[config.mk]
export PLATFORM = asap7
export DESIGN_NAME = ro_pair_comparator
export DESIGN_NICKNAME = d
export VERILOG_FILES = /design/src/rtl/ro_pair_comparator.sv
export SDC_FILE = /design/constraint.sdc
export NUM_CORES = 1
export LEC_CHECK = 0
export BUFFER_PORTS_ARGS = -buffer_cell BUFx2_ASAP7_75t_R
export CAP_MARGIN = 30
export CORE_ASPECT_RATIO = 0.5
export CORE_MARGIN = 1
export CORE_UTILIZATION = 45
export CORNER = BC
export CTS_BUF_LIST = BUFx16f_ASAP7_75t_R
export DETAILED_ROUTE_END_ITERATION = 12
export PLACE_DENSITY_LB_ADDON = 0.3
export SYNTH_ARGS = -nofsm -noshare
export SYNTH_HDL_FRONTEND = slang
export SYNTH_SLANG_ARGS = --single-unit
[constraint.sdc]
# times in ps, capacitances in fF
create_clock -name CLK -period 250 [get_ports CLK]
set_input_delay 62.5 -clock CLK [delete_from_list [all_inputs] [get_ports CLK]]
set_output_delay 62.5 -clock CLK [all_outputs]
set_load 0.5 [all_outputs]
[src/rtl/ro_pair_comparator.sv]
// Ring-oscillator pair comparator: runs two selected ROs for a settle period and
// a counting window, counts synchronised rising edges, and reports which RO is faster.
//
// state  | meaning
// -------+-------------------------------------------------------------
// IDLE   | waiting for START; outputs hold the last report
// SETTLE | selected ROs enabled, counters frozen
// COUNT  | selected ROs enabled, synchronised rising edges counted
// DRAIN  | ROs disabled, counters frozen while the synchronisers empty
// REPORT | one-cycle DONE; RESP/ERR are valid
module ro_pair_comparator #(
  parameter int N_RO       = 16,
  parameter int CNT_W      = 16,
  parameter int WIN_W      = 16,
  parameter int SETTLE_CYC = 8,
  parameter int IDX_W      = $clog2(N_RO)
) (
  input  logic             CLK,
  input  logic             RST_N,
  input  logic             START,
  input  logic             ABORT,
  input  logic [IDX_W-1:0] CHAL_A,
  input  logic [IDX_W-1:0] CHAL_B,
  input  logic [WIN_W-1:0] WINDOW,
  input  logic [N_RO-1:0]  RO_IN,
  output logic [N_RO-1:0]  RO_EN,
  output logic             BUSY,
  output logic             DONE,
  output logic             RESP,
  output logic [CNT_W-1:0] CNT_A,
  output logic [CNT_W-1:0] CNT_B,
  output logic             ERR
);

  localparam int ST_W  = $clog2(SETTLE_CYC + 1);
  localparam int TMR_W = (WIN_W > ST_W) ? WIN_W : ST_W;
  localparam logic [IDX_W:0] N_RO_LIM = (IDX_W + 1)'(N_RO);

  typedef enum logic [2:0] {
    IDLE,
    SETTLE,
    COUNT,
    DRAIN,
    REPORT
  } state_t;

  state_t           state_q, state_d;
  logic [TMR_W-1:0] tmr_q, tmr_d;
  logic [IDX_W-1:0] chal_a_q, chal_b_q, chal_a_d, chal_b_d;
  logic [WIN_W-1:0] win_q;
  logic             req_valid, accept, cnt_en, drain_to_report;
  logic [N_RO-1:0]  sync1_q, sync2_q, sync3_q, rise;
  logic [N_RO-1:0]  sel_mask, ro_en_q;
  logic             rise_a, rise_b;
  logic [CNT_W-1:0] cnt_a_q, cnt_b_q;
  logic             ovf_a_q, ovf_b_q;
  logic             resp_q, err_q;

  assign req_valid = (CHAL_A != CHAL_B) &&
                     ({1'b0, CHAL_A} < N_RO_LIM) &&
                     ({1'b0, CHAL_B} < N_RO_LIM) &&
                     (WINDOW != '0);

  always_ff @(posedge CLK or negedge RST_N) begin
    if (!RST_N) begin
      state_q <= IDLE;
      tmr_q   <= '0;
    end else begin
      state_q <= state_d;
      tmr_q   <= tmr_d;
    end
  end

  // Single down-counter times all three phases; it is reloaded on each transition.
  always_comb begin
    state_d = state_q;
    tmr_d   = tmr_q;
    accept  = 1'b0;
    case (state_q)
      IDLE: begin
        if (START && !ABORT) begin
          accept = 1'b1;
          if (req_valid) begin
            state_d = SETTLE;
            tmr_d   = TMR_W'(SETTLE_CYC - 1);
          end else begin
            state_d = REPORT;
          end
        end
      end
      SETTLE: begin
        if (ABORT) begin
          state_d = IDLE;
        end else if (tmr_q == '0) begin
          state_d = COUNT;
          tmr_d   = TMR_W'(win_q) - TMR_W'(1);
        end else begin
          tmr_d = tmr_q - TMR_W'(1);
        end
      end
      COUNT: begin
        if (ABORT) begin
          state_d = IDLE;
        end else if (tmr_q == '0) begin
          state_d = DRAIN;
          tmr_d   = TMR_W'(1);
        end else begin
          tmr_d = tmr_q - TMR_W'(1);
        end
      end
      DRAIN: begin
        if (ABORT) begin
          state_d = IDLE;
        end else if (tmr_q == '0) begin
          state_d = REPORT;
        end else begin
          tmr_d = tmr_q - TMR_W'(1);
        end
      end
      REPORT: begin
        state_d = IDLE;
      end
      default: begin
        state_d = IDLE;
      end
    endcase
  end

  assign chal_a_d = accept ? CHAL_A : chal_a_q;
  assign chal_b_d = accept ? CHAL_B : chal_b_q;

  always_ff @(posedge CLK or negedge RST_N) begin
    if (!RST_N) begin
      chal_a_q <= '0;
      chal_b_q <= '0;
      win_q    <= '0;
    end else if (accept) begin
      chal_a_q <= CHAL_A;
      chal_b_q <= CHAL_B;
      win_q    <= WINDOW;
    end
  end

  // RO_EN is registered from the next state so the analog enables never see decode glitches.
  assign sel_mask = (N_RO'(1) << chal_a_d) | (N_RO'(1) << chal_b_d);

  always_ff @(posedge CLK or negedge RST_N) begin
    if (!RST_N) begin
      ro_en_q <= '0;
    end else if (state_d == SETTLE || state_d == COUNT) begin
      ro_en_q <= sel_mask;
    end else begin
      ro_en_q <= '0;
    end
  end

  always_ff @(posedge CLK or negedge RST_N) begin
    if (!RST_N) begin
      sync1_q <= '0;
      sync2_q <= '0;
      sync3_q <= '0;
    end else begin
      sync1_q <= RO_IN;
      sync2_q <= sync1_q;
      sync3_q <= sync2_q;
    end
  end

  assign rise   = sync2_q & ~sync3_q;
  assign rise_a = rise[chal_a_q];
  assign rise_b = rise[chal_b_q];

  // An aborting cycle does not count, so the aborted counts stay as they were.
  assign cnt_en = (state_q == COUNT) && !ABORT;

  always_ff @(posedge CLK or negedge RST_N) begin
    if (!RST_N) begin
      cnt_a_q <= '0;
      cnt_b_q <= '0;
      ovf_a_q <= 1'b0;
      ovf_b_q <= 1'b0;
    end else if (accept) begin
      cnt_a_q <= '0;
      cnt_b_q <= '0;
      ovf_a_q <= 1'b0;
      ovf_b_q <= 1'b0;
    end else if (cnt_en) begin
      if (rise_a) begin
        if (&cnt_a_q) ovf_a_q <= 1'b1;
        else          cnt_a_q <= cnt_a_q + CNT_W'(1);
      end
      if (rise_b) begin
        if (&cnt_b_q) ovf_b_q <= 1'b1;
        else          cnt_b_q <= cnt_b_q + CNT_W'(1);
      end
    end
  end

  assign drain_to_report = (state_q == DRAIN) && (state_d == REPORT);

  // RESP is left alone at acceptance so an aborted run still shows the previous answer.
  always_ff @(posedge CLK or negedge RST_N) begin
    if (!RST_N) begin
      resp_q <= 1'b0;
      err_q  <= 1'b0;
    end else if (accept) begin
      err_q <= ~req_valid;
      if (!req_valid) resp_q <= 1'b0;
    end else if (drain_to_report) begin
      resp_q <= (cnt_a_q > cnt_b_q);
      err_q  <= ovf_a_q | ovf_b_q;
    end
  end

  assign RO_EN = ro_en_q;
  assign BUSY  = (state_q != IDLE);
  assign DONE  = (state_q == REPORT);
  assign RESP  = resp_q;
  assign CNT_A = cnt_a_q;
  assign CNT_B = cnt_b_q;
  assign ERR   = err_q;

endmodule

==> Yosys cells after proc, flatten, opt, wreduce, memory -nomap -nowiden <==
Index checks and enable logic that the tools add are counted.
{ "word_totals": {"inputBits": 44, "elab_cells": 119, "ff_bits": 143, "output_inout_bits": 52} }
{ "classes": {"eq_ne": 17, "shifts": 2, "n_reduce_logical": 25, "addsub": 4, "order_cmp": 3, "muxes": 48, "n_bitwise": 5} }
{ "op_table": {"columns": ["operator", "n"], "rows": [
  ["16-bit two-way mux", 17],
  ["16-bit one-hot mux with 4 select lines", 1],
  ["16-bit by 1-bit adder with 16-bit output (second input constant)", 2],
  ["16-bit AND reduction", 2],
  ["1-bit by 4-bit << shifter with 16-bit output (first input constant)", 2],
  ["16-bit by 1-bit subtractor with 16-bit output (second input constant)", 2],
  ["3-bit two-way mux", 8],
  ["2-bit != test (second input constant)", 9],
  ["1-bit two-way mux", 17],
  ["16-bit AND", 1],
  ["16-bit greater-than comparator", 1],
  ["16-bit logical NOT", 1],
  ["16-bit NOT", 1],
  ["16-bit bitwise OR", 1],
  ["16-bit nonzero test", 1],
  ["3-bit one-hot mux with 4 select lines", 1],
  ["3-bit AND reduction", 4],
  ["2-bit nonzero test", 6],
  ["4-bit by 5-bit < comparator with 1-bit output (second input constant)", 2],
  ["3-bit by 2-bit equality test with 1-bit output (second input constant)", 3],
  ["1-bit binary-select mux with 4-bit select", 2],
  ["4-bit two-way mux", 2],
  ["7-bit AND reduction", 1],
  ["3-bit by 1-bit equality test with 1-bit output (second input constant)", 2],
  ["other kinds (11)", 15]
]} }

==> Longest topological paths before layout <==
Gate-level depths: netlist of the first run.
{ "logic_depth": {"depth_word": 9, "depth_mapped": 10, "mapped_depth_nobuf": 8} }

==> Least setup slack after synthesis of the first run <==
OpenSTA, ideal clock, no wires.
{ "synth_path": {"path_kind": "register to register", "from": "register cnt_a_q[0] (netlist: CNT_A[0])", "to": "register cnt_a_q[4] (netlist: CNT_A[4])", "arrival_ps": 281.0, "required_time_ps": 244.7, "setup_time_ps": 5.3, "synth_period_minus_slack_ps": 286.3, "path_buffers": 2, "path_slack_ps": -36.3, "path_stages_with_launch": 10, "cell_sequence": "DFFASRHQNx1 -> BUFx6f -> OR4x2 -> OR4x2 -> OR4x2 -> OR2x2 -> OR3x2 -> BUFx6f -> OA211x2 -> AO21x2"} }
{ "synth_via": {"elab_chain_cells": 5, "elab_cells_between_ends": 8, "cone_classes": "add/sub: 1; eq/ne: 1; mux: 4; reduce/logical: 2"} }
{ "synth_rtl": {"columns": ["element", "line_no", "source"], "rows": [
  ["start: declaration", "55", "logic [CNT_W-1:0] cnt_a_q, cnt_b_q;"],
  ["start signal: assignment", "190", "else cnt_a_q <= cnt_a_q + CNT_W'(1);"],
  ["16-bit by 1-bit adder with 16-bit output", "190", null],
  ["16-bit two-way mux", "189", "if (&cnt_a_q) ovf_a_q <= 1'b1;"],
  ["16-bit two-way mux", "188", "if (rise_a) begin"],
  ["16-bit two-way mux", "187", "end else if (cnt_en) begin"],
  ["16-bit two-way mux", "182", "end else if (accept) begin"]
]} }
Several ways; a longest one is shown, not always the timed one. The select of a mux whose other input is x is not followed.
A chain may end at the register's enable or synchronous reset.

==> Worst setup path after layout of the first run <==
{ "layout_path": {"from": "register cnt_a_q[1] (netlist: CNT_A[1])", "to": "register cnt_a_q[7] (netlist: CNT_A[7])"} }
Same word-level chain as after synthesis.

==> results of run 1 <==
timing repair:
| action | CTS | global route |
|---|---|---|
| endpoints found under the setup margin | 14 | 15 |
| resized for setup | 1 | 0 |
| setup buffers | 0 | 2 |
| hold buffers | 0 | 0 |
| pin swaps | 7 | 5 |
metrics by stage:
| step | worst slack [ps] | hold slack (ps) | power (mW) | cell area, um2 |
|---|---|---|---|---|
| floorplan | -32.7 | 30.8 | 1.45 | 123 |
| global route | -12.0 | 9.12 | 2.91 | 148 |
| detailed placement | -11.4 | 31.1 | 1.68 | 140 |
| CTS | -6.39 | 2.17 | 2.83 | 148 |
| finish | -7.97 | 9.99 | 2.82 | 148 |
| global placement | -8.71 | 30.9 | 1.67 | 140 |
registers in the layout, summed over array words and instances (netlist names):
| name | cells |
|---|---|
| chal_a_q | 4 |
| chal_b_q | 4 |
| RESP | 1 |
| ovf_b_q | 1 |
| RO_EN | 16 |
| sync3_q | 16 |
| sync1_q | 16 |
| sync2_q | 16 |
| CNT_A | 16 |
| CNT_B | 16 |
| win_q | 16 |
| state_q | 3 |
| ovf_a_q | 1 |
| tmr_q | 16 |
| ERR | 1 |
Yosys cell counts (all sizes together), types with 7 or more instances:
master / number / share of area, %
AND2: 60 / 4.5
AND3: 38 / 2.8
AND4: 20 / 1.8
AND5: 8 / 0.80
AO21: 55 / 4.1
AO221: 7 / 0.87
AO32: 22 / 2.2
AOI21: 15 / 1.5
BUF: 37 / 2.5
DFFASRHQN: 143 / 46
INV: 128 / 4.8
NAND2: 29 / 2.2
NOR2: 34 / 2.5
OA21: 26 / 2.3
OA211: 12 / 1.2
OAI21: 27 / 2.7
OR2: 11 / 0.87
OR3: 40 / 3.1
OR4: 21 / 1.9
XNOR2: 22 / 3.0
XOR2: 14 / 1.9
path summary, 6_finish.rpt:
check / start / end / slack [ps] / cells past startpoint
min in group asynchronous: RST_N / sync1_q[7]$_DFF_PN0_ / 18 / 1
min reg2reg: sync1_q[11]$_DFF_PN0_ / sync2_q[11]$_DFF_PN0_ / 28 / 1
max: CNT_A[1]$_DFFE_PN0P_ / CNT_A[7]$_DFFE_PN0P_ / -8 / 8
min: RO_IN[2] / sync1_q[2]$_DFF_PN0_ / 10 / 1
max reg2reg: CNT_A[1]$_DFFE_PN0P_ / CNT_A[7]$_DFFE_PN0P_ / -8 / 8
max in group asynchronous: RST_N / tmr_q[5]$_DFFE_PN0P_ / 146 / 2
worst max-delay path, stage by stage (launching register included):
cell and delay (ps):
DFFASRHQNx1 43, OR4x2 33, OR4x2 33, OR4x2 30, OR2x2 18, OR3x2 33, BUFx3 19, AO31x2 14
OA211x2 26
power groups by stage:
stage	logic [mW]	registers, mW	clock network [mW]
floorplan	0.614	0.838	0
global placement	0.830	0.840	0
detailed placement	0.841	0.841	0
CTS	0.843	0.830	1.16
global route	0.883	0.835	1.19
finish	0.845	0.830	1.14
cells by family (layout without fill, tap and decap cells):
logic type      count (synthesis)  in the layout
buf+inv                       165            360
fa+ha+maj                       2              2
other cells                     1            143
compound gates                195            195
simple gates                  272            272
flops                         143            143
xor+xnor                       36             36
per-layer routing:
metal  vias up  GRT usage [%]
M5           0           2.41
M4          98           3.07
M6           0              0
M7           -              0
M1        3303              -
M2        4956           21.1
M3         508           21.0
area by class of cell:
class                      instances  area, um2
fill                            1288        103
multi-input combinational        505       54.3
sequential                       143       54.2
timing repair buffer             200       16.9
tie                              143       6.25
inverter                         128       5.60
clock buffer                      17       5.45
clock inverter                    15       3.06
tap                               82       2.39
==> flow_summary.ini, run 1 <==
[grt]
grt_max_degree = 41
overflow = 0
grt_usage_pct = 9.78
grt_pass1_vias = 8379
grt_pass1_wl_mm = 4.15

[clock_tree]
clock_latency_ps = 51
clkTransAtPathRegs_ps = 12
cts-htree-levels = 4
cts_tree = done
cts_buffer_depth = 2
cts_buffers = 17
clock_sinks = 143
cts_root_buffer = BUFx16f

[synth]
synth_xor_area_share_pct = 4.94
synth-compound-area-share_pct = 19.3
synthSimpleGateAreaFrac_pct = 21.8
avgSynthCellArea_um2 = 0.144
ys_seq_elements = 143
ys.flop_type = DFFASRHQNx1
synth_comb_area_leader = simple AND/OR/NAND/NOR gates
syn_inst = 814
synth.cell_area_um2 = 117
yosysUniqueCellTypes = 41
synth-seq-area-share_pct = 46.3
yosysWarnings = 1
async_flop_share_pct = 100
synthAdderAreaFrac_pct = 0.224

[timing]
rsz0062_at_grt = yes
setup_tns_ps = -36.5
skew_ps = 8.33
hold_viol_final = 0
tightest_slew_ps = 125
final-setup-viol-count = 11
clock.fmax_ghz = 3.88
drv_slew = 0
min_period_ps = 258
timing.final.ws_setup_ps = -7.97
relSlewSlack_pct = 60.9
timing.final.crit_share_pct = 103

[routing]
postRouteAntennaNets = 0
firstDrtPassIters = 4
dr_wl_m3_mm = 1.37
drt_iter0_drc = 289
drt-m2-wl_um = 917
drc = 0
vias = 8865
wl_per_cell_um = 2.09
m4_length_um = 223
routed_via_density = 7.19
wl_mm = 2.58
top_layer = M5

[power_and_ir_drop]
power.switching_mw = 0.969
power_frac_clock_pct = 40.6
power-per-cell-area_nw_per_um2 = 19000
pwr-share-comb_pct = 30.0
p_int_mw = 1.85
peakVddDrop_mv = 7.69
swShare_pct = 34.4
power_frac_seq_pct = 29.4
p_leak_nw = 83.5

[worst_setup_path]
critical_path_class = flop to flop
arrival_ps = 296
cp-start-kind = flop
crit_path_max_fanout = 8
cp-end-kind = flop
cp.required_ps = 288

[floorplan]
fp-row-count = 41
fp.dieH_um = 13.4
core_area_um2 = 252
dieArea_um2 = 332
io_pins = 96
dieWidth_um = 24.8
start_util_pct = 46.5

[finish]
drive_above_1_share_pct = 35.2
insertedDiodeCount = 0
fin_nets = 1182
instances_no_fill = 1233
final_cell_mix = 143 x DFFASRHQNx1, 143 x TIEHIx1, 128 x INVx1
utilization_pct = 58.9
area_growth_pct = 26.8

[status]
run_status = finished with violations
violations = negative setup slack

[placement]
dp_hpwl_mm = 2.02
place.gp.congestion = 0.594
place_inst = 1199
port_buffers = 95

[flow_run]
max-cap-violations = 0

[min_path]
hp-class = input pin to flop
No activity file was read; power rests on OpenSTA's default activity.
==> run 2, diff against run 1 <==
Settings changed: CORE_MARGIN 1 to 1.2.
==> flow_summary.ini, run 2 (synthesized netlist as in run 1, its figures left out) <==
[status]
run_status = finished with violations
violations = negative setup slack

[routing]
vias = 9020
routed_via_density = 7.20
drt_iter0_drc = 243
postRouteAntennaNets = 0
wl_per_cell_um = 2.08
drc = 0
firstDrtPassIters = 4
wl_mm = 2.60

[worst_setup_path]
cp.required_ps = 288
critical_path_class = flop to flop
rr_endpoint = CNT_A[9]$_DFFE_PN0P_
cp-end-kind = flop
crit_start = CNT_A[1]$_DFFE_PN0P_
arrival_ps = 296
crit_path_max_fanout = 8
cp-endpoint = CNT_A[9]$_DFFE_PN0P_
reg2reg_depth = 8
rr_startpoint = CNT_A[1]$_DFFE_PN0P_
cp-start-kind = flop
ff2ff_setup_slack_ps = -8

[timing]
tightest_slew_ps = 79.7
hold_viol_final = 0
final-setup-viol-count = 10
min_period_ps = 258
timing.final.crit_share_pct = 103
relSlewSlack_pct = 75.1
rsz0062_at_grt = yes
timing.final.ws_setup_ps = -8.25
clock.fmax_ghz = 3.87
skew_ps = 13.2
drv_slew = 0

[clock_tree]
cts_tree = done
clkTransAtPathRegs_ps = 11
cts_buffer_depth = 2
cts-htree-levels = 4
clock_sinks = 143
cts_buffers = 17
cts_root_buffer = BUFx16f
clock_latency_ps = 55
holdBufCountCts = 0

[floorplan]
fp-row-count = 41
dieWidth_um = 25.2
dieArea_um2 = 348
core_area_um2 = 252
fp.dieH_um = 13.8
start_util_pct = 46.5
io_pins = 96

[min_path]
hp-class = input pin to flop

[finish]
ff_latch_area_um2 = 54.2
final_cell_mix = 143 x DFFASRHQNx1, 143 x TIEHIx1, 128 x INVx1
instances_no_fill = 1253
fin_nets = 1202
multi_input_area_um2 = 54.5
utilization_pct = 59.1
drive_above_1_share_pct = 36.3
area_growth_pct = 27.2
nFillCells = 1324
insertedDiodeCount = 0

[flow_run]
max-cap-violations = 0

[placement]
port_buffers = 95
place.gp.congestion = 0.589
place_inst = 1213
dp_hpwl_mm = 2.05
post-place-ws_ps = -18.7

[grt]
grt_pass1_wl_mm = 4.15
overflow = 0
grt_pass1_vias = 8447
grt_max_degree = 42
grt_usage_pct = 9.17

[power_and_ir_drop]
p_leak_nw = 84.5
peakVddDrop_mv = 8.22
power-per-cell-area_nw_per_um2 = 18600
## run 2: cell types whose count changed in the layout (fill, tap and decap cells not counted), sizes merged
cell     previous run  this run
CKINVDC             7         2
INV               136       141
BUF               217       237
## run 2: worst min-delay path by stage
stage / slack (ps) / to / cells after the start / start
finish: 6 / sync1_q[8]$_DFF_PN0_ / 1 / RO_IN[8]
global route: 5 / sync1_q[8]$_DFF_PN0_ / 1 / RO_IN[8]
CTS: 7 / sync1_q[8]$_DFF_PN0_ / 1 / RO_IN[8]
detailed placement: 31 / sync2_q[0]$_DFF_PN0_ / 1 / sync1_q[0]$_DFF_PN0_
global placement: 31 / sync2_q[9]$_DFF_PN0_ / 1 / sync1_q[9]$_DFF_PN0_
floorplan: 31 / sync2_q[0]$_DFF_PN0_ / 1 / sync1_q[0]$_DFF_PN0_
## run 2: metal layers
metal	routed length, um	up-vias	global-route usage, %
M4	246	110	2.61
M1	-	3343	-
M5	115	0	3.14
M7	0	-	0
M6	0	0	0
M3	1310	590	19.2
M2	924	4977	20.0
## run 2: critical path, cell delays in order, from the launching register on
cell and delay [ps]:
DFFASRHQNx1 43, OR4x2 35, OR4x2 33, OR4x2 30, OR2x2 18, OR3x2 33, BUFx3 18, AO31x2 14
OA211x2 25
## run 2: repair_timing
item / 4_1_cts / 5_1_grt
resized for setup: 0 / 2
endpoints found under the setup margin: 12 / 33
setup buffers: 1 / 6
gates cloned: 0 / 1
pin swaps: 5 / 5
## run 2: final cells by class
class,count,area share (%)
flip-flops and latches,143,36.4
well taps,82,1.61
inverters,128,3.77
clock buffers,17,3.67
tie cells,143,4.20
multi-input cells,505,36.6
clock inverters,15,1.07
repair buffers,220,12.6
## run 2: per-stage QoR
| step | hold WS (ps) | cell area [um2] | power, mW | setup TNS, ps |
|---|---|---|---|---|
| 3_5_place_dp | 31.3 | 141 | 1.70 | -368 |
| 2_1_floorplan | 30.8 | 123 | 1.45 | -359 |
| 5_1_grt | 5.32 | 149 | 2.86 | -100 |
| 6_report | 6.25 | 149 | 2.77 | -52.8 |
| 3_3_place_gp | 30.9 | 141 | 1.69 | -281 |
| 4_1_cts | 6.73 | 148 | 2.77 | -44.7 |
## run 2: power by group
group / switching [mW] / leakage [nW] / internal [mW]
clock: 0.418 / 6.37 / 0.653
sequential: 0.0810 / 15.9 / 0.748
combinational: 0.424 / 62.3 / 0.450
total: 0.923 / 84.5 / 1.85
